The PDK used here is ASAP7 with modified .lib files: the timing, capacitance and power values were changed, while the .lef, .gds and wire RC files are unchanged. All results below are for the modified .lib, and differ from what the original PDK gives.

===== config.mk =====
export PLATFORM = asap7
export DESIGN_NAME = alu_word_seq_flat
export DESIGN_NICKNAME = d
export VERILOG_FILES = /design/src/rtl/alu_word_seq_if.sv /design/src/rtl/alu_word_seq.sv /design/src/flat_wrapper.sv
export SDC_FILE = /design/constraint.sdc
export NUM_CORES = 1
export LEC_CHECK = 0
export ABC_AREA = 1
export BUFFER_PORTS_ARGS = -buffer_cell BUFx3_ASAP7_75t_R
export CORE_AREA = 2 2 16.5 16.7
export CORNER = TC
export CTS_BUF_LIST = BUFx16f_ASAP7_75t_R
export CTS_CLUSTER_SIZE = 40
export DETAILED_ROUTE_END_ITERATION = 10
export DIE_AREA = 0 0 18.5 18.7
export GPL_TIMING_DRIVEN = 0
export PLACE_DENSITY_LB_ADDON = 0.2
export RECOVER_POWER = 25
export SLEW_MARGIN = 30
export SYNTH_ARGS = -nofsm -noshare
export SYNTH_HDL_FRONTEND = slang
export SYNTH_SLANG_ARGS = --single-unit
export TC_NLDM_LIB_FILES = /design/modified/asap7sc7p5t_AO_RVT_TT_nldm_211120.lib /design/modified/asap7sc7p5t_INVBUF_RVT_TT_nldm_220122.lib /design/modified/asap7sc7p5t_OA_RVT_TT_nldm_211120.lib /design/modified/asap7sc7p5t_SIMPLE_RVT_TT_nldm_211120.lib /design/modified/asap7sc7p5t_SEQ_RVT_TT_nldm_220123.lib

===== constraint.sdc =====
# times in ps, capacitances in fF
create_clock -name clk -period 320 [get_ports clk]
set_input_delay 32 -clock clk [delete_from_list [all_inputs] [get_ports clk]]
set_output_delay 32 -clock clk [all_outputs]
set_load 1 [all_outputs]

===== src/rtl/alu_word_seq_if.sv =====
// Request, response and ALU-side signal bundle for the multi-byte ALU sequencer.
// The sequencer uses the slave view; the surrounding logic and the ALU use the master view.
interface alu_word_seq_if #(
    parameter int NBYTES = 4
) ();
    logic                  req_valid;
    logic                  req_ready;
    logic [8*NBYTES-1:0]   req_a;
    logic [8*NBYTES-1:0]   req_b;
    logic [3:0]            req_op;
    logic                  req_cin;
    logic                  req_msb_first;

    logic [7:0]            alu_a;
    logic [7:0]            alu_b;
    logic [3:0]            alu_op;
    logic                  alu_cin;
    logic [7:0]            alu_q;
    logic                  alu_cout;

    logic                  rsp_valid;
    logic                  rsp_ready;
    logic [8*NBYTES-1:0]   rsp_q;
    logic                  rsp_cout;

    modport slave (
        input  req_valid, req_a, req_b, req_op, req_cin, req_msb_first,
        output req_ready,
        output alu_a, alu_b, alu_op, alu_cin,
        input  alu_q, alu_cout,
        output rsp_valid, rsp_q, rsp_cout,
        input  rsp_ready
    );

    modport master (
        output req_valid, req_a, req_b, req_op, req_cin, req_msb_first,
        input  req_ready,
        input  alu_a, alu_b, alu_op, alu_cin,
        output alu_q, alu_cout,
        input  rsp_valid, rsp_q, rsp_cout,
        output rsp_ready
    );
endinterface


===== src/rtl/alu_word_seq.sv =====
// Runs NBYTES-wide operations on an external 8-bit combinational ALU, one byte
// slice per cycle, chaining the carry from each slice into the next.
module alu_word_seq #(
    parameter int NBYTES = 4
) (
    input  logic          clk,
    input  logic          rst_n,
    alu_word_seq_if.slave bus,
    output logic          busy
);
    localparam int IW = (NBYTES > 1) ? $clog2(NBYTES) : 1;
    localparam logic [IW-1:0] LAST_IDX = IW'(NBYTES - 1);

    typedef enum logic [1:0] {
        ST_IDLE = 2'd0,
        ST_RUN  = 2'd1,
        ST_DONE = 2'd2
    } state_t;

    state_t                 state_r;
    state_t                 state_s;
    logic [IW-1:0]          idx_r;
    logic [IW-1:0]          pos_s;
    logic [NBYTES-1:0][7:0] a_r;
    logic [NBYTES-1:0][7:0] b_r;
    logic [NBYTES-1:0][7:0] q_r;
    logic [3:0]             op_r;
    logic                   cin_r;
    logic                   msb_r;
    logic                   carry_r;

    // Next-state decode
    always_comb begin
        state_s = state_r;
        case (state_r)
            ST_IDLE: begin
                if (bus.req_valid) state_s = ST_RUN;
                else               state_s = ST_IDLE;
            end
            ST_RUN: begin
                if (idx_r == LAST_IDX) state_s = ST_DONE;
                else                   state_s = ST_RUN;
            end
            ST_DONE: begin
                if (bus.rsp_ready) state_s = ST_IDLE;
                else               state_s = ST_DONE;
            end
            default: state_s = ST_IDLE;
        endcase
    end

    // Slice addressing and ALU drive, derived from registered state only
    always_comb begin
        pos_s       = msb_r ? (LAST_IDX - idx_r) : idx_r;
        bus.alu_a   = 8'h00;
        bus.alu_b   = 8'h00;
        bus.alu_op  = 4'h0;
        bus.alu_cin = 1'b0;
        if (state_r == ST_RUN) begin
            bus.alu_a = a_r[pos_s];
            bus.alu_b = b_r[pos_s];
            if (idx_r == {IW{1'b0}}) begin
                bus.alu_op  = op_r;
                bus.alu_cin = cin_r;
            end else begin
                // Later add/sub slices switch to the with-carry variant of the op
                bus.alu_op  = (op_r[3:2] == 2'b00) ? {op_r[3:1], 1'b1} : op_r;
                bus.alu_cin = carry_r;
            end
        end else begin
            bus.alu_a   = 8'h00;
            bus.alu_b   = 8'h00;
            bus.alu_op  = 4'h0;
            bus.alu_cin = 1'b0;
        end
    end

    assign bus.req_ready = (state_r == ST_IDLE);
    assign bus.rsp_valid = (state_r == ST_DONE);
    assign busy          = (state_r == ST_RUN) || (state_r == ST_DONE);
    assign bus.rsp_q     = q_r;
    assign bus.rsp_cout  = carry_r;

    // State register
    always_ff @(posedge clk or negedge rst_n) begin
        if (!rst_n) state_r <= ST_IDLE;
        else        state_r <= state_s;
    end

    // Operand capture, slice index, carry chain and result assembly
    always_ff @(posedge clk or negedge rst_n) begin
        if (!rst_n) begin
            a_r     <= {(8*NBYTES){1'b0}};
            b_r     <= {(8*NBYTES){1'b0}};
            q_r     <= {(8*NBYTES){1'b0}};
            op_r    <= 4'h0;
            cin_r   <= 1'b0;
            msb_r   <= 1'b0;
            carry_r <= 1'b0;
            idx_r   <= {IW{1'b0}};
        end else begin
            case (state_r)
                ST_IDLE: begin
                    if (bus.req_valid) begin
                        a_r   <= bus.req_a;
                        b_r   <= bus.req_b;
                        op_r  <= bus.req_op;
                        cin_r <= bus.req_cin;
                        msb_r <= bus.req_msb_first;
                        idx_r <= {IW{1'b0}};
                    end else begin
                        idx_r <= idx_r;
                    end
                end
                ST_RUN: begin
                    q_r[pos_s] <= bus.alu_q;
                    carry_r    <= bus.alu_cout;
                    if (idx_r != LAST_IDX) idx_r <= idx_r + IW'(1);
                    else                   idx_r <= idx_r;
                end
                default: begin
                    idx_r <= idx_r;
                end
            endcase
        end
    end
endmodule


===== src/flat_wrapper.sv =====
// flat-port wrapper written by rule: the top's interface ports become plain ports
module alu_word_seq_flat 
#(
    parameter int NBYTES = 4
)
  (clk, rst_n, busy, bus_req_valid, bus_req_a, bus_req_b, bus_req_op, bus_req_cin, bus_req_msb_first, bus_req_ready, bus_alu_a, bus_alu_b, bus_alu_op, bus_alu_cin, bus_alu_q, bus_alu_cout, bus_rsp_valid, bus_rsp_q, bus_rsp_cout, bus_rsp_ready);
  alu_word_seq_if #(.NBYTES(NBYTES)) bus_i ();
  input  logic clk;
  input  logic rst_n;
  output logic busy;
  input wire logic [$bits(bus_i.req_valid)-1:0] bus_req_valid;
  input wire logic [$bits(bus_i.req_a)-1:0] bus_req_a;
  input wire logic [$bits(bus_i.req_b)-1:0] bus_req_b;
  input wire logic [$bits(bus_i.req_op)-1:0] bus_req_op;
  input wire logic [$bits(bus_i.req_cin)-1:0] bus_req_cin;
  input wire logic [$bits(bus_i.req_msb_first)-1:0] bus_req_msb_first;
  output wire logic [$bits(bus_i.req_ready)-1:0] bus_req_ready;
  output wire logic [$bits(bus_i.alu_a)-1:0] bus_alu_a;
  output wire logic [$bits(bus_i.alu_b)-1:0] bus_alu_b;
  output wire logic [$bits(bus_i.alu_op)-1:0] bus_alu_op;
  output wire logic [$bits(bus_i.alu_cin)-1:0] bus_alu_cin;
  input wire logic [$bits(bus_i.alu_q)-1:0] bus_alu_q;
  input wire logic [$bits(bus_i.alu_cout)-1:0] bus_alu_cout;
  output wire logic [$bits(bus_i.rsp_valid)-1:0] bus_rsp_valid;
  output wire logic [$bits(bus_i.rsp_q)-1:0] bus_rsp_q;
  output wire logic [$bits(bus_i.rsp_cout)-1:0] bus_rsp_cout;
  input wire logic [$bits(bus_i.rsp_ready)-1:0] bus_rsp_ready;
  assign bus_i.req_valid = bus_req_valid;
  assign bus_i.req_a = bus_req_a;
  assign bus_i.req_b = bus_req_b;
  assign bus_i.req_op = bus_req_op;
  assign bus_i.req_cin = bus_req_cin;
  assign bus_i.req_msb_first = bus_req_msb_first;
  assign bus_req_ready = bus_i.req_ready;
  assign bus_alu_a = bus_i.alu_a;
  assign bus_alu_b = bus_i.alu_b;
  assign bus_alu_op = bus_i.alu_op;
  assign bus_alu_cin = bus_i.alu_cin;
  assign bus_i.alu_q = bus_alu_q;
  assign bus_i.alu_cout = bus_alu_cout;
  assign bus_rsp_valid = bus_i.rsp_valid;
  assign bus_rsp_q = bus_i.rsp_q;
  assign bus_rsp_cout = bus_i.rsp_cout;
  assign bus_i.rsp_ready = bus_rsp_ready;
  alu_word_seq #(.NBYTES(NBYTES)) u_core (.clk(clk), .rst_n(rst_n), .bus(bus_i), .busy(busy));
endmodule

===== asap7_excerpts/config.mk =====
# From asap7/config.mk (excerpt)
# The design's config.mk overrides what is set with ?=.
export DONT_USE_CELLS          = *x1p*_ASAP7* *xp*_ASAP7*
export DONT_USE_CELLS          += SDF* ICG*
export MIN_ROUTING_LAYER       ?= M2
export MIN_CLK_ROUTING_LAYER   ?= M4
export MAX_ROUTING_LAYER       ?= M7

===== asap7_excerpts/tech.lef =====
# From asap7/lef/asap7_tech_1x_201209.lef (excerpt)
LAYER M1
  TYPE ROUTING ;
  DIRECTION VERTICAL ;
  PITCH 0.036 ;
  WIDTH 0.018 ;
END M1
LAYER M2
  TYPE ROUTING ;
  DIRECTION HORIZONTAL ;
  WIDTH 0.018 ;
  PITCH 0.045 0.036 ;
END M2
LAYER M3
  TYPE ROUTING ;
  DIRECTION VERTICAL ;
  PITCH 0.036 ;
  WIDTH 0.018 ;
END M3
LAYER M4
  TYPE ROUTING ;
  DIRECTION HORIZONTAL ;
  PITCH 0.048 ;
  WIDTH 0.024 ;
END M4
LAYER M5
  TYPE ROUTING ;
  DIRECTION VERTICAL ;
  PITCH 0.048 ;
  WIDTH 0.024 ;
END M5
LAYER M6
  TYPE ROUTING ;
  DIRECTION HORIZONTAL ;
  PITCH 0.064 ;
  WIDTH 0.032 ;
END M6
LAYER M7
  TYPE ROUTING ;
  DIRECTION VERTICAL ;
  PITCH 0.064 ;
  WIDTH 0.032 ;
  TYPE ROUTING ;
  DIRECTION VERTICAL ;
END M7
# From asap7/lef/asap7sc7p5t_28_R_1x_220121a.lef (excerpt)
SITE asap7sc7p5t
  CLASS CORE ;
  SIZE 0.054 BY 0.270 ;
END asap7sc7p5t

===== asap7_excerpts/setRC.tcl =====
# From asap7/setRC.tcl (excerpt)
# Resistance in kohm and capacitance in fF, per um of wire. Final timing uses extracted values instead.
set_layer_rc -layer M2 -resistance 4.62311E-02 -capacitance 1.84542E-01
set_layer_rc -layer M3 -resistance 3.63251E-02 -capacitance 1.53955E-01
set_layer_rc -layer M4 -resistance 2.03083E-02 -capacitance 1.89434E-01
set_layer_rc -layer M5 -resistance 1.93005E-02 -capacitance 1.71593E-01
set_layer_rc -layer M6 -resistance 1.18619E-02 -capacitance 1.76146E-01
set_layer_rc -layer M7 -resistance 1.25311E-02 -capacitance 1.47030E-01
set_wire_rc -signal -resistance 3.23151E-02 -capacitance 1.73323E-01
set_wire_rc -clock -resistance 5.13971E-02 -capacitance 1.44549E-01

===== asap7_excerpts/modified/cells.lib =====
/* modified .lib: these are not the original PDK's values */
/* Excerpt of the modified library that the flow read. It holds, for a selection of cell families,
   the type with the most instances after synthesis of the first run. It also covers part of the
   worst setup path after layout of the first run. Delay tables are given for some arcs of that
   path, cut to the rows and columns near its slews and loads. The other tables are samples, cut to
   their first index points. Units and nominal conditions, the same in each file, are given once.
   Everything else is left out. */
/* /design/modified/asap7sc7p5t_AO_RVT_TT_nldm_211120.lib (modified) */
library (asap7sc7p5t_AO_RVT_TT_nldm_211120) {
  delay_model : table_lookup;
  capacitive_load_unit (1,ff);
  leakage_power_unit : "1pW";
  time_unit : "1ps";
  voltage_unit : "1V";
  nom_voltage : 0.7;
  lu_table_template (delay_template_7x7_x1) {
    variable_1 : input_net_transition;
    variable_2 : total_output_net_capacitance;
  }
  power_lut_template (power_template_7x7_x1) {
    variable_1 : input_transition_time;
    variable_2 : total_output_net_capacitance;
  }
  cell (AOI21x1_ASAP7_75t_R) {
    area : 0.11664;
    leakage_power () {
      value : 198.056;
    }
    pin (Y) {
      direction : output;
      function : "(!A1 * !B) + (!A2 * !B)";
      timing () {
        related_pin : "A2";
        timing_sense : negative_unate;
        timing_type : combinational;
        cell_fall (delay_template_7x7_x1) {
          index_1 ("5, 10, 20, 40, 80");
          index_2 ("0.72, 1.44");
          values ( \
            "4.53038, 5.74881", \
            "5.23424, 6.46074", \
            "6.35964, 7.74961", \
            "8.05086, 9.73205", \
            "10.3067, 12.5224" \
          );
        }
      }
      internal_power () {
        related_pin : "B";
        when : "(!A1 * !A2)";
        rise_power (power_template_7x7_x1) {
          index_1 ("5, 10, 20");
          index_2 ("0.36, 0.72");
          values ( \
            "0.433753, 0.440503", \
            "0.42393, 0.432324", \
            "0.423482, 0.423377" \
          );
        }
      }
    }
    pin (A1) {
      direction : input;
      capacitance : 0.956767;
      rise_capacitance : 0.944994;
      fall_capacitance : 0.956767;
    }
    pin (A2) {
      direction : input;
      capacitance : 0.828429;
      rise_capacitance : 0.828429;
      fall_capacitance : 0.82772;
    }
    pin (B) {
      direction : input;
      capacitance : 0.975558;
      rise_capacitance : 0.975558;
      fall_capacitance : 0.973864;
    }
  }
}
/* /design/modified/asap7sc7p5t_INVBUF_RVT_TT_nldm_220122.lib (modified) */
library (asap7sc7p5t_INVBUF_RVT_TT_nldm_211120) {
  lu_table_template (delay_template_7x7_x1) {
    variable_1 : input_net_transition;
    variable_2 : total_output_net_capacitance;
  }
  cell (BUFx3_ASAP7_75t_R) {
    area : 0.08748;
    leakage_power () {
      value : 298.769;
    }
    pin (Y) {
      direction : output;
      function : "A";
      timing () {
        related_pin : "A";
        timing_sense : positive_unate;
        timing_type : combinational;
        cell_rise (delay_template_7x7_x1) {
          index_1 ("5, 10, 20, 40");
          index_2 ("5.76, 11.52, 23.04");
          values ( \
            "20.4268, 27.7514, 42.0478", \
            "22.0613, 29.3941, 43.6803", \
            "25.0737, 32.3279, 46.6193", \
            "30.0664, 37.412, 51.6882" \
          );
        }
      }
    }
    pin (A) {
      direction : input;
      capacitance : 0.648478;
      rise_capacitance : 0.648478;
      fall_capacitance : 0.648453;
    }
  }
  cell (INVx1_ASAP7_75t_R) {
    area : 0.04374;
    leakage_power () {
      value : 72.6455;
    }
    pin (Y) {
      direction : output;
      function : "!A";
    }
    pin (A) {
      direction : input;
      capacitance : 0.446348;
      rise_capacitance : 0.446348;
      fall_capacitance : 0.446146;
    }
  }
  cell (INVx2_ASAP7_75t_R) {
    area : 0.05832;
    pin (Y) {
      direction : output;
      function : "!A";
      timing () {
        related_pin : "A";
        timing_sense : negative_unate;
        timing_type : combinational;
        cell_fall (delay_template_7x7_x1) {
          index_1 ("20, 40");
          index_2 ("2.88, 5.76");
          values ( \
            "8.82463, 12.3126", \
            "11.7468, 16.4774" \
          );
        }
      }
    }
    pin (A) {
      direction : input;
      capacitance : 0.858823;
      rise_capacitance : 0.858823;
      fall_capacitance : 0.857959;
    }
  }
}
/* /design/modified/asap7sc7p5t_OA_RVT_TT_nldm_211120.lib (modified) */
library (asap7sc7p5t_OA_RVT_TT_nldm_211120) {
  lu_table_template (delay_template_7x7_x1) {
    variable_1 : input_net_transition;
    variable_2 : total_output_net_capacitance;
  }
  power_lut_template (power_template_7x7_x1) {
    variable_1 : input_transition_time;
    variable_2 : total_output_net_capacitance;
  }
  cell (OAI21x1_ASAP7_75t_R) {
    area : 0.11664;
    leakage_power () {
      value : 131.68;
    }
    pin (Y) {
      direction : output;
      function : "(!A1 * !A2) + (!B)";
      timing () {
        related_pin : "A1";
        timing_sense : negative_unate;
        timing_type : combinational;
        cell_rise (delay_template_7x7_x1) {
          index_1 ("5, 10, 20");
          index_2 ("0.72, 1.44, 2.88");
          values ( \
            "5.88901, 7.5134, 10.7372", \
            "6.7537, 8.39439, 11.6385", \
            "8.54726, 10.2731, 13.5286" \
          );
        }
      }
      internal_power () {
        related_pin : "B";
        when : "(!A1 * A2)";
        rise_power (power_template_7x7_x1) {
          index_1 ("5, 10, 20");
          index_2 ("0.72, 1.44, 2.88");
          values ( \
            "0.357017, 0.360851, 0.367013", \
            "0.346618, 0.353562, 0.356087", \
            "0.342098, 0.344128, 0.352134" \
          );
        }
      }
    }
    pin (A1) {
      direction : input;
      capacitance : 0.867672;
      rise_capacitance : 0.867672;
      fall_capacitance : 0.855699;
    }
    pin (A2) {
      direction : input;
      capacitance : 0.742948;
      rise_capacitance : 0.742948;
      fall_capacitance : 0.742889;
    }
    pin (B) {
      direction : input;
      capacitance : 0.975538;
      rise_capacitance : 0.973869;
      fall_capacitance : 0.975538;
    }
  }
}
/* /design/modified/asap7sc7p5t_SIMPLE_RVT_TT_nldm_211120.lib (modified) */
library (asap7sc7p5t_SIMPLE_RVT_TT_nldm_211120) {
  lu_table_template (delay_template_7x7_x1) {
    variable_1 : input_net_transition;
    variable_2 : total_output_net_capacitance;
  }
  cell (NAND2x1_ASAP7_75t_R) {
    area : 0.08748;
    leakage_power () {
      value : 114.957;
    }
    pin (Y) {
      direction : output;
      function : "(!A) + (!B)";
    }
    pin (A) {
      direction : input;
      capacitance : 0.940674;
      rise_capacitance : 0.940674;
      fall_capacitance : 0.906272;
    }
    pin (B) {
      direction : input;
      capacitance : 0.940814;
      rise_capacitance : 0.939401;
      fall_capacitance : 0.940814;
    }
  }
  cell (NAND2x2_ASAP7_75t_R) {
    area : 0.1458;
    pin (Y) {
      direction : output;
      function : "(!A) + (!B)";
      timing () {
        related_pin : "A";
        timing_sense : negative_unate;
        timing_type : combinational;
        cell_rise (delay_template_7x7_x1) {
          index_1 ("10, 20");
          index_2 ("2.88, 5.76");
          values ( \
            "8.84776, 12.3251", \
            "11.0271, 14.4762" \
          );
        }
      }
    }
    pin (A) {
      direction : input;
      capacitance : 1.82595;
      rise_capacitance : 1.82595;
      fall_capacitance : 1.75516;
    }
    pin (B) {
      direction : input;
      capacitance : 1.93754;
      rise_capacitance : 1.93623;
      fall_capacitance : 1.93754;
    }
  }
  cell (NOR2x1_ASAP7_75t_R) {
    area : 0.08748;
    leakage_power () {
      value : 75.4978;
    }
    pin (Y) {
      direction : output;
      function : "(!A * !B)";
      timing () {
        related_pin : "A";
        timing_sense : negative_unate;
        timing_type : combinational;
        cell_rise (delay_template_7x7_x1) {
          index_1 ("5, 10, 20");
          index_2 ("0.72, 1.44, 2.88");
          values ( \
            "7.12204, 9.27502, 13.5164", \
            "8.27587, 10.4459, 14.7093", \
            "10.1078, 12.5224, 16.8088" \
          );
        }
      }
    }
    pin (A) {
      direction : input;
      capacitance : 1.0314;
      rise_capacitance : 0.992655;
      fall_capacitance : 1.0314;
    }
    pin (B) {
      direction : input;
      capacitance : 1.0477;
      rise_capacitance : 1.0477;
      fall_capacitance : 1.04515;
    }
  }
  cell (OR2x2_ASAP7_75t_R) {
    area : 0.08748;
    leakage_power () {
      value : 150.186;
    }
    pin (Y) {
      direction : output;
      function : "(A) + (B)";
      timing () {
        related_pin : "A";
        timing_sense : positive_unate;
        timing_type : combinational;
        cell_rise (delay_template_7x7_x1) {
          index_1 ("5, 10");
          index_2 ("1.44, 2.88");
          values ( \
            "18.877, 22.3191", \
            "20.6769, 24.1353" \
          );
        }
      }
    }
    pin (A) {
      direction : input;
      capacitance : 0.506717;
      rise_capacitance : 0.495458;
      fall_capacitance : 0.506717;
    }
    pin (B) {
      direction : input;
      capacitance : 0.520764;
      rise_capacitance : 0.520764;
      fall_capacitance : 0.519559;
    }
  }
  cell (TIEHIx1_ASAP7_75t_R) {
    area : 0.04374;
    leakage_power () {
      value : 1.59584;
    }
    pin (H) {
      direction : output;
      function : "1";
    }
  }
  cell (XNOR2x1_ASAP7_75t_R) {
    area : 0.17496;
    leakage_power () {
      value : 216.084;
    }
    pin (Y) {
      direction : output;
      function : "(A * B) + (!A * !B)";
      timing () {
        related_pin : "A";
        timing_sense : positive_unate;
        timing_type : combinational;
        when : "B";
        cell_rise (delay_template_7x7_x1) {
          index_1 ("5, 10, 20");
          index_2 ("0.72, 1.44");
          values ( \
            "11.2456, 12.5133", \
            "12.0831, 13.2951", \
            "13.9094, 15.1153" \
          );
        }
      }
    }
    pin (A) {
      direction : input;
      capacitance : 1.33721;
      rise_capacitance : 1.308;
      fall_capacitance : 1.33721;
    }
    pin (B) {
      direction : input;
      capacitance : 1.33439;
      rise_capacitance : 1.32479;
      fall_capacitance : 1.33439;
    }
  }
}
/* /design/modified/asap7sc7p5t_SEQ_RVT_TT_nldm_220123.lib (modified) */
library (asap7sc7p5t_SEQ_RVT_TT_nldm_220123) {
  lu_table_template (delay_template_7x7) {
    variable_1 : input_net_transition;
    variable_2 : total_output_net_capacitance;
  }
  power_lut_template (passive_power_template_7x1) {
    variable_1 : input_transition_time;
  }
  cell (DFFASRHQNx1_ASAP7_75t_R) {
    area : 0.37908;
    leakage_power () {
      value : 412.634;
    }
    pin (QN) {
      direction : output;
      function : "IQN";
      timing () {
        related_pin : "CLK";
        timing_sense : non_unate;
        timing_type : rising_edge;
        cell_rise (delay_template_7x7) {
          index_1 ("5, 10, 20");
          index_2 ("0.72, 1.44");
          values ( \
            "43.5931, 48.0017", \
            "45.0591, 49.4663", \
            "47.9112, 52.3331" \
          );
        }
      }
    }
    pin (CLK) {
      direction : input;
      capacitance : 0.384206;
      rise_capacitance : 0.384206;
      fall_capacitance : 0.38271;
      internal_power () {
        when : "(!D * !RESETN * !SETN * !QN)";
        rise_power (passive_power_template_7x1) {
          index_1 ("5, 10, 20");
          values ( \
            "0.344448, 0.340699, 0.334404" \
          );
        }
      }
    }
    pin (D) {
      direction : input;
      capacitance : 0.466194;
      rise_capacitance : 0.466194;
      fall_capacitance : 0.463767;
    }
    pin (RESETN) {
      direction : input;
      capacitance : 0.614026;
      rise_capacitance : 0.614026;
      fall_capacitance : 0.611979;
    }
    pin (SETN) {
      direction : input;
      capacitance : 0.895944;
      rise_capacitance : 0.894109;
      fall_capacitance : 0.895944;
    }
    ff (IQN,IQNN) {
      clear : "!SETN";
      clocked_on : "CLK";
      next_state : "!D";
      preset : "!RESETN";
    }
  }
}

(results with the modified .lib)
Use of the excerpt's cells after synthesis of the first run:

Instances and area
* DFFASRHQNx1: number 107, area 40.562 um^2
* OAI21x1: number 97, area 11.314 um^2
* AOI21x1: number 82, area 9.564 um^2
* NAND2x1: number 78, area 6.823 um^2
* INVx1: number 48, area 2.100 um^2
* BUFx3: number 24, area 2.100 um^2
* NAND2x2: number 9, area 1.312 um^2
* OR2x2: number 3, area 0.262 um^2
* NOR2x1: number 2, area 0.175 um^2
* INVx2: number 2, area 0.117 um^2
* XNOR2x1: number 1, area 0.175 um^2
* TIEHIx1: number 1, area 0.044 um^2
* other types (13): number 99, area 11.372 um^2
* all cells: number 553, area 85.920 um^2

Cell delays on the worst setup path of the routed design of the first run:

Extracted parasitics: loads include the wires, and delays are computed at the effective capacitance, not at the whole load.

* path type: reg-to-output
* launch clock arrival: 45.2 ps

Arcs
* DFFASRHQNx1: timing arc CLK -> QN, transitions rise -> rise, input wire delay 0.0 ps, slew at the input 11.2 ps, load capacitance 1.31 fF, cell delay 48.9 ps
* BUFx6f: timing arc A -> Y, transitions rise -> rise, input wire delay 0.1 ps, slew at the input 21.1 ps, load capacitance 10.90 fF, cell delay 23.2 ps
* INVx2: timing arc A -> Y, transitions rise -> fall, input wire delay 2.5 ps, slew at the input 21.9 ps, load capacitance 3.84 fF, cell delay 10.2 ps
* NAND2x2: timing arc A -> Y, transitions fall -> rise, input wire delay 0.2 ps, slew at the input 12.4 ps, load capacitance 4.80 fF, cell delay 11.5 ps
* BUFx3: timing arc A -> Y, transitions rise -> rise, input wire delay 0.7 ps, slew at the input 17.1 ps, load capacitance 10.18 fF, cell delay 28.7 ps
* AOI21x1: timing arc A2 -> Y, transitions rise -> fall, input wire delay 1.3 ps, slew at the input 34.0 ps, load capacitance 1.11 fF, cell delay 8.4 ps
* OAI21x1: timing arc A1 -> Y, transitions fall -> rise, input wire delay 0.1 ps, slew at the input 10.8 ps, load capacitance 2.29 fF, cell delay 10.3 ps
* AOI21x1: timing arc A2 -> Y, transitions rise -> fall, input wire delay 0.7 ps, slew at the input 15.9 ps, load capacitance 0.95 fF, cell delay 6.3 ps
* BUFx3: timing arc A -> Y, transitions fall -> fall, input wire delay 0.1 ps, slew at the input 10.0 ps, load capacitance 1.28 fF, cell delay 16.8 ps

* data arrival time: 215.4 ps
* required time: 288.0 ps
* setup slack: 72.6 ps

(results with the modified .lib)
==> flow_summary.ini, run 1 <==
[status]
status = complete, no violations

[final_layout]
final_common_cell = BUFx3
nNetsFinal = 967
most-common-layout-cells = BUFx3 (162), DFFASRHQNx1 (107), TIEHIx1 (107)
drive_gt1_share_pct = 40.61
finish.instance_area_sq_um = 115.0
area_growth_pct = 33.82
fill_cells = 1067
antenna_cells = 0

[power]
power_frac_seq_pct = 31.4
ir_worst_vdd_v = 0.008281
clockPowerShare_pct = 12.5
swShare_pct = 35.72
finalPower_mw = 3.306
switching_power_mw = 1.181
power.internal_mw = 2.125
power.leakage_nw = 109.3
pwr-share-comb_pct = 56.1
p_per_area_nw_per_um2 = 28760

[clock_tree]
clk_pin_slew_worst_paths_ps = 13
cts.repair.resized = 0
postCtsSetupBuffers = 0
cts_tree = built
clk_latency_ps = 47
cts_htree_levels = 3
cts.sinks = 107
clock_path_buffers = 2
cts_root_buf = BUFx16f
cts_hold_buf = 72
cts_buffers = 9

[critical_path]
startpoint_type = flop
path_cells = BUFx6f > INVx2 > NAND2x2 > BUFx3 > AOI21x1 > OAI21x1 > AOI21x1 > BUFx3
slowest_stage = DFFASRHQNx1
crit_type = reg -> out
max_stage_delay_ps = 49
end_kind = primary output
critPathArrivalTime_ps = 215
critPathRequiredTime_ps = 288
crit_fanout = 10

[placed_design]
portBuffers = 139
hpwl_microns = 1630
dpl-instance-area_sq_um = 105.8
gp_congestion = 0.5693

[logic_synthesis]
synth.avg_cell_area_sq_um = 0.1554
ys_seq_area_share_pct = 47.21
synth-simple-area-share_pct = 11.52
syn_inst = 553
yosys_warnings = 1
synthXorXnorAreaFrac_pct = 0.7806
synth.largest_area_cell = DFFASRHQNx1
syn-cell-area_sq_um = 85.92
synth_cell_types = 25
netlist_top_cells_area = DFFASRHQNx1 (47%), OAI21x1 (13%), AOI21x1 (11%), OA21x2 (8.3%), NAND2x1 (7.9%)
synthAdderAreaFrac_pct = 0
synth_top_cell_area_share_pct = 47.21
synth_compound_area_share_pct = 33.16
synth_seq_cells = 107
synth_comb_area_leader = compound AO/OA/AOI/OAI gates

[grt]
grt_pass1_vias = 6059
grt_usage_pct = 7.553
grt_first_pass_wirelength_microns = 3314
grt_overflow = 0
grt_max_degree = 108

[hold_path]
hp-class = in -> reg

[floorplan]
die_h_microns = 18.70
io_pins = 140
fp.dieArea_sq_um = 346.0
initial_core_util_pct = 41.64
core_area_sq_um = 206.3
die-width_microns = 18.50
num_rows = 53

[sta]
fmax_mhz = 4042
slew_viol_final = 0
slew_headroom_pct = 42.49
hold_viol_final = 0
min_period_ps = 247.4
final.setup.tns_ps = 0
setup_viol = 0
rsz0062_at_grt = no
final.period_utilization_pct = 77.31
clock-skew-final_ps = 5.001
tightest_slew_ps = 184.0

[route]
drt_pass1_iterations = 2
wl_microns = 2127
drc = 0
drtIter0Drc = 92
ant_nets = 0
wire_per_inst_microns = 2.138
vias = 6276
vias_per_cell = 6.308
m4_length_microns = 213
wl_m2_microns = 770
wl_m3_microns = 1056

[job]
drv_cap = 0
logic make-up (layout without fill, tap and decap cells):
kind of cell    Yosys count  count (layout)
other cells               1             107
compound gates          253             253
flops                   107             107
buf+inv                  91             321
simple gates             97              97
xor+xnor                  4               4
stage by stage:
step	cells	hold WS (ps)	utilization, %	setup slack [ps]
floorplan	659	14.01	-	153.0
global placement	904	38.79	51.28	123.6
detailed placement	904	39.11	51.29	122.4
CTS	992	4.184	55.64	71.45
global route	995	3.897	55.73	64.28
finish	995	4.491	55.73	72.61
per-layer routing:
metal | part of all wire, % | track usage (%) | vias up
M3 | 50 | 15.73 | 356
M5 | 4.0 | 2.249 | 0
M6 | 0 | 0 | 0
M1 | - | - | 2377
M4 | 10 | 2.908 | 73
M2 | 36 | 15.89 | 3470
M7 | 0 | 0 | -
cell usage after synthesis (all sizes together):
master     instances
XNOR2              2
OAI21             97
NAND2             87
NAND3              5
INV               52
TIEHI              1
XOR2               2
AOI21             82
OA21              70
OAI22              2
NOR2               2
OR2                3
DFFASRHQN        107
BUF               39
AO21               2
layout make-up:
| cell class | count | area [sq um] | share of cell area (%) |
|---|---|---|---|
| clock buffers | 10 | 3.208 | 2.790 |
| inverters | 52 | 2.362 | 2.054 |
| repair buffers | 214 | 17.61 | 15.32 |
| well taps | 106 | 3.091 | 2.688 |
| tie cells | 107 | 4.680 | 4.071 |
| flip-flops and latches | 107 | 40.56 | 35.28 |
| multi-input cells | 354 | 39.06 | 33.97 |
| clock inverters | 6 | 0.5103 | 0.4438 |
| plain buffers | 39 | 3.893 | 3.386 |
worst max-delay path, delay by kind of cell, from the launching register on:
| family | cells | cell delay [ps] |
|---|---|---|
| and+or+nand+nor | 1 | 11 |
| DFF | 1 | 49 |
| buffers and inverters | 4 | 79 |
| AOI/OAI and AO/OA | 3 | 25 |
power by group through the flow:
stage | clock [mW] | combinational [mW] | sequential (mW)
finish | 0.413 | 1.85 | 1.04
global route | 0.429 | 1.95 | 1.05
CTS | 0.417 | 1.88 | 1.04
detailed placement | 0 | 1.86 | 1.05
global placement | 0 | 1.84 | 1.05
floorplan | 0 | 1.42 | 1.03
flip-flops by register name, summed over array words and instances, names as in the netlist, 2 cells and up:
register          count
u_core.a_r           32
u_core.op_r           4
u_core.b_r           32
u_core.state_r        2
u_core.bus.rsp_q     32
u_core.idx_r          2
worst paths after layout:
kind	start	end	slack (ps)	cells past startpoint
max in group asynchronous	rst_n	u_core.a_r[29]$_DFFE_PN0P_	163	3
max	u_core.msb_r$_DFFE_PN0P_	bus_alu_a[6]	73	8
min	bus_alu_q[6]	u_core.bus.rsp_q[14]$_DFFE_PN0P_	4	3
max reg2reg	u_core.state_r[1]$_DFF_PN0_	u_core.a_r[0]$_DFFE_PN0P_	142	6
min in group asynchronous	rst_n	u_core.bus.rsp_q[1]$_DFFE_PN0P_	19	2
min reg2reg	u_core.bus.rsp_q[26]$_DFFE_PN0P_	u_core.bus.rsp_q[26]$_DFFE_PN0P_	45	3
No activity file was read; power rests on OpenSTA's default activity.
==> inputs of run 2 (changes only) <==
- ABC_AREA: 1 -> 0
- CORE_AREA: 2 2 16.5 16.7 -> 2 2 16.7 16.9
- DIE_AREA: 0 0 18.5 18.7 -> 0 0 18.7 18.9
- clock period: 320 -> 250 ps (I/O delays scaled with it)
(results with the modified .lib)
==> flow_summary.ini, run 2 <==
[status]
status = finished with violations
violations = negative setup slack

[floorplan]
num_rows = 54
die-width_microns = 18.70
fp.dieArea_sq_um = 353.4
die_h_microns = 18.90
core_area_sq_um = 213.4
initial_core_util_pct = 41.82
io_pins = 140

[power]
ir_worst_vdd_v = 0.01219
power.leakage_nw = 130.6
p_per_area_nw_per_um2 = 36300
finalPower_mw = 4.475

[critical_path]
path_cells = BUFx6f > BUFx12f > BUFx6f > NAND2x1 > AO32x1 > OA31x2 > BUFx3
crit-reg2reg-launch = u_core.idx_r[0]$_DFFE_PN0P_
critPathRequiredTime_ps = 225
end_kind = primary output
max_stage_delay_ps = 66
crit_family = buffers and inverters
crit_type = reg -> out
startpoint_type = flop
startpoint = u_core.idx_r[0]$_DFFE_PN0P_
path_common_cell = BUFx6f
critPathArrivalTime_ps = 238
slowest_stage = DFFASRHQNx1
crit_fanout = 6
worst-path-buf-inv = 4

[placed_design]
hpwl_microns = 1755
gp_congestion = 0.5705
place_inst = 946
dpl-instance-area_sq_um = 109.2
portBuffers = 139

[final_layout]
drive_gt1_share_pct = 43.20
fill_cells = 1099
layout.area.seq_sq_um = 40.56
most-common-layout-cells = BUFx3 (159), DFFASRHQNx1 (107), TIEHIx1 (107)
final_common_cell = BUFx3
multi_input_area_sq_um = 42.88
antenna_cells = 0
stdcell_count = 1057
nNetsFinal = 1027
finish.instance_area_sq_um = 123.3
area_growth_pct = 38.15

[logic_synthesis]
syn_inst = 593
yosys_warnings = 1
synth_cell_types = 24
synthFlopType = DFFASRHQNx1
netlist_top_cells_area = DFFASRHQNx1 (45%), AO21x1 (7.2%), NOR2x1 (6.9%), NAND2x1 (6.6%), AO211x2 (6.5%)
syn-cell-area_sq_um = 89.23
yosysMostFrequentCell = DFFASRHQNx1
ys_seq_area_share_pct = 45.46
synth.avg_cell_area_sq_um = 0.1505
synth.largest_area_cell = DFFASRHQNx1
synth-async-reset-ratio_pct = 100.0
synthTopCellsByCount = DFFASRHQNx1 (107), AO21x1 (73), NOR2x1 (70)
synth_seq_cells = 107
synth_top_cell_area_share_pct = 45.46

[route]
vias_per_cell = 6.593
wl_microns = 2374
drc = 0
drtIter0Drc = 139
ant_nets = 0
vias = 6969
wire_per_inst_microns = 2.246
drt_pass1_iterations = 4

[grt]
gr-usage-m4_pct = 2.334
grt.m3_usage_pct = 16.66
grt_usage_pct = 8.096
busiest_layer = M2
grt_max_degree = 108
grt_first_pass_wirelength_microns = 3674
grt_util_m2_pct = 17.98
grt_pass1_vias = 6710
grt_overflow = 0

[sta]
clock-skew-final_ps = 4.077
min_period_ps = 263.0
slew_headroom_pct = 42.46
fmax_mhz = 3802
timing.final.ws_setup_ps = -13.03
hold_viol_final = 0
slew_viol_final = 0
setup_viol = 17
rsz0062_at_grt = yes
final.period_utilization_pct = 105.2
tightest_slew_ps = 184.1

[hold_path]
min_from = bus_req_valid
hp-class = in -> reg

[clock_tree]
clk_latency_ps = 46
cts_root_buf = BUFx16f
clk_pin_slew_worst_paths_ps = 12
cts_tree = built
cts_buffers = 9
cts.sinks = 107
cts_htree_levels = 3
clock_path_buffers = 2

[job]
drv_cap = 0
[run 2: changes by cell type after synthesis, sizes merged, moves of 6 or more]
cell	previous run	this run
OA31	0	7
AND2	0	33
NOR2	2	70
AOI21	82	42
INV	52	41
AO211	0	25
NAND2	87	67
OAI21	97	0
BUF	39	45
AO32	0	25
OA21	70	43
AO21	2	73
[run 2: final timing paths]
check / to / slack, ps / cells past startpoint
worst max register to register: u_core.bus.rsp_q[14]$_DFFE_PN0P_ / 1 / 8
max in group asynchronous: u_core.bus.rsp_q[29]$_DFFE_PN0P_ / 131 / 4
worst min-delay path: u_core.op_r[0]$_DFFE_PN0P_ / 5 / 3
min in group asynchronous: u_core.a_r[29]$_DFFE_PN0P_ / 7 / 3
worst min register to register: u_core.op_r[0]$_DFFE_PN0P_ / 49 / 2
worst max-delay path: bus_alu_b[6] / -13 / 7
[run 2: final cells by class]
class                           instances  share of cell area [%]
Buffer                                 43                   4.151
Inverter                               41                   1.514
Clock inverter                          3                  0.3903
Sequential cell                       107                   32.90
Tie cell                              107                   3.797
Tap cell                              108                   2.555
Multi-Input combinational cell        399                   34.78
Clock buffer                           13                   3.383
Timing Repair Buffer                  236                   16.52
[run 2: what timing repair did]
| item | in CTS | in global routing |
|---|---|---|
| endpoints found under the setup margin | 18 | 17 |
| gates cloned | 2 | 0 |
| hold buffers | 77 | 3 |
| pin swaps | 2 | 3 |
| setup buffers | 12 | 1 |
| resized for setup | 44 | 5 |
| hold endpoints to repair | 76 | 14 |
[run 2: layer usage]
layer	vias to the layer above	share of wire (%)	routed length, microns
M1	2603	-	-
M2	3868	36	865
M3	401	50	1191
M4	97	9.0	214
M5	0	4.3	103
M6	0	0	0
M7	-	0	0
[run 2: cells by family (layout without fill, tap and decap cells)]
group / Yosys count / count (layout) / share of synthesized area [%]
buffers and inverters: 86 / 336 / 7.157
DFF: 107 / 107 / 45.46
other: 1 / 107 / 0.04902
and+or+nand+nor: 181 / 181 / 17.83
AOI/OAI and AO/OA: 218 / 218 / 29.51
[run 2: worst register-to-register path, stage delays in order (launching register included)]
cell	delay, ps
DFFASRHQNx1	66
BUFx6f	33
BUFx12f	23
BUFx12f	17
BUFx3	16
BUFx3	18
NAND2x1	25
AO211x2	23
OA21x2	11
[run 2: per-stage QoR]
stage	util [%]	setup slack, ps	TNS, ps	hold WS [ps]
after floorplan	-	49.26	0	7.012
after global placement	51.17	17.45	0	32.70
after detailed placement	51.18	16.25	0	33.04
after CTS	57.44	-12.20	-176.2	2.937
after global routing	57.78	-18.99	-323.6	3.430
final	57.78	-13.03	-177.6	4.748
[run 2: power breakdown]
group / internal (mW) / switching (mW)
clock: 0.430 / 0.191
sequential: 1.14 / 0.232
combinational: 1.55 / 0.930
==> inputs of run 3 (changes only) <==
- CELL_PAD_IN_SITES_DETAIL_PLACEMENT: not set -> 1
- CELL_PAD_IN_SITES_GLOBAL_PLACEMENT: not set -> 2
- CORE_AREA: 2 2 16.7 16.9 -> 1 1 16.5 16.7
- DIE_AREA: 0 0 18.7 18.9 -> 0 0 17.5 17.7
(results with the modified .lib)
==> flow_summary.ini, run 3 (synthesis results as in run 2) <==
[status]
status = finished with violations
violations = negative setup slack

[final_layout]
drive_gt1_share_pct = 43.08
nNetsFinal = 1025
fin_util_pct = 51.44
stdcell_count = 1061
fill_cells = 1595
antenna_cells = 0
final_common_cell = BUFx3
area_growth_pct = 37.03
finish.instance_area_sq_um = 122.3
most-common-layout-cells = BUFx3 (160), DFFASRHQNx1 (107), TIEHIx1 (107)

[floorplan]
die_h_microns = 17.70
io_pins = 140
initial_core_util_pct = 37.54
core_area_sq_um = 237.7
die-width_microns = 17.50
num_rows = 57
fp.dieArea_sq_um = 309.8

[clock_tree]
cts_htree_levels = 3
cts_tree = built
cts.sinks = 107
cts_root_buf = BUFx16f
clock_path_buffers = 2
clk_latency_ps = 46
clk_pin_slew_worst_paths_ps = 12
cts_buffers = 9

[route]
wire_per_inst_microns = 2.250
drc = 0
vias_per_cell = 6.569
ant_nets = 0
vias = 6970
drtIter0Drc = 81
wl_microns = 2387
drt_pass1_iterations = 3

[power]
switching_power_mw = 1.346
power.leakage_nw = 127.2
finalPower_mw = 4.372
power_frac_seq_pct = 31.3
clockPowerShare_pct = 12.9
swShare_pct = 30.79
ir_worst_vdd_v = 0.01007
p_per_area_nw_per_um2 = 35760
power.internal_mw = 3.026
pwr-share-comb_pct = 55.8

[sta]
final.period_utilization_pct = 102.5
tightest_slew_ps = 176.1
slew_headroom_pct = 44.98
final.setup.tns_ps = -44.36
slew_viol_final = 0
worst_hold_slack_ps = 3.290
min_period_ps = 256.3
rsz0062_at_grt = yes
fmax_mhz = 3902
clock-skew-final_ps = 5.036
hold_viol_final = 0
setup_viol = 12
timing.final.ws_setup_ps = -6.291

[critical_path]
crit_fanout = 8
startpoint_type = flop
end_kind = primary output
crit_type = reg -> out
critPathRequiredTime_ps = 225
critPathArrivalTime_ps = 231

[grt]
grt_first_pass_wirelength_microns = 3658
grt_overflow = 0
grt_max_degree = 108
grt_usage_pct = 9.310
grt_pass1_vias = 6887

[placed_design]
place_inst = 952
dpl-instance-area_sq_um = 109.4
hpwl_microns = 1738
gp_congestion = 0.5568
pre_cts_slack_ps = 13.93
portBuffers = 139

[job]
drv_cap = 0

[hold_path]
hp-class = in -> reg
[run 3: cell count changes in the layout (fill, tap and decap cells not counted), moves of 2 or more]
cell	before	now
BUFx2	94	90
AND2x4	8	2
BUFx12f	8	5
BUFx16f	13	11
INVx2	0	2
BUFx6f	18	20
AND2x2	25	31
[run 3: worst paths after layout]
kind,start,to,slack [ps],cells past startpoint
setup / recovery,u_core.idx_r[0]$_DFFE_PN0P_,bus_alu_b[4],-6,7
hold / removal,bus_req_valid,u_core.op_r[0]$_DFFE_PN0P_,3,3
setup reg to reg,u_core.msb_r$_DFFE_PN0P_,u_core.bus.rsp_q[6]$_DFFE_PN0P_,23,8
hold reg to reg,u_core.cin_r$_DFFE_PN0P_,u_core.cin_r$_DFFE_PN0P_,49,2
max in group asynchronous,rst_n,u_core.op_r[1]$_DFFE_PN0P_,116,3
min in group asynchronous,rst_n,u_core.b_r[12]$_DFFE_PN0P_,7,2
[run 3: layout make-up]
| type | count | area (sq um) | share of cell area (%) |
|---|---|---|---|
| Clock inverter | 5 | 0.8602 | 0.7036 |
| Buffer | 41 | 4.972 | 4.066 |
| Timing Repair Buffer | 235 | 19.92 | 16.29 |
| Clock buffer | 11 | 3.528 | 2.886 |
| Tap cell | 114 | 3.324 | 2.719 |
| Tie cell | 107 | 4.680 | 3.828 |
| Timing Repair inverter | 1 | 0.05832 | 0.04770 |
| Inverter | 41 | 1.895 | 1.550 |
| Sequential cell | 107 | 40.56 | 33.17 |
| Multi-Input combinational cell | 399 | 42.47 | 34.74 |
[run 3: what timing repair did]
item	in CTS	in global routing
gates resized for setup	38	10
gates cloned	1	1
setup buffers	14	1
setup endpoints to repair	18	20
pin swaps	12	4
hold buffers	77	1
endpoints found under the hold margin	76	26
[run 3: critical path, stage by stage, from the launching register on]
cell,delay (ps)
DFFASRHQNx1,56
BUFx3,26
INVx5,7
OR3x1,32
BUFx6f,22
AOI21x1,8
OA31x2,16
BUFx6f,14
[run 3: power groups by stage]
stage | registers (mW) | logic (mW) | clock network [mW]
2_1_floorplan | 1.34 | 1.72 | 0
4_1_cts | 1.37 | 2.40 | 0.570
6_report | 1.37 | 2.44 | 0.563
5_1_grt | 1.39 | 2.54 | 0.585
3_5_place_dp | 1.38 | 2.25 | 0
3_3_place_gp | 1.38 | 2.21 | 0
[run 3: per-layer routing]
metal  wire length, microns  track usage (%)  vias to the layer above
M1                        -                -                     2599
M6                        0                0                        0
M3                     1208            19.52                      366
M7                        0                0                        -
M4                      175            1.949                       89
M5                       80            2.678                        0
M2                      923            21.23                     3916
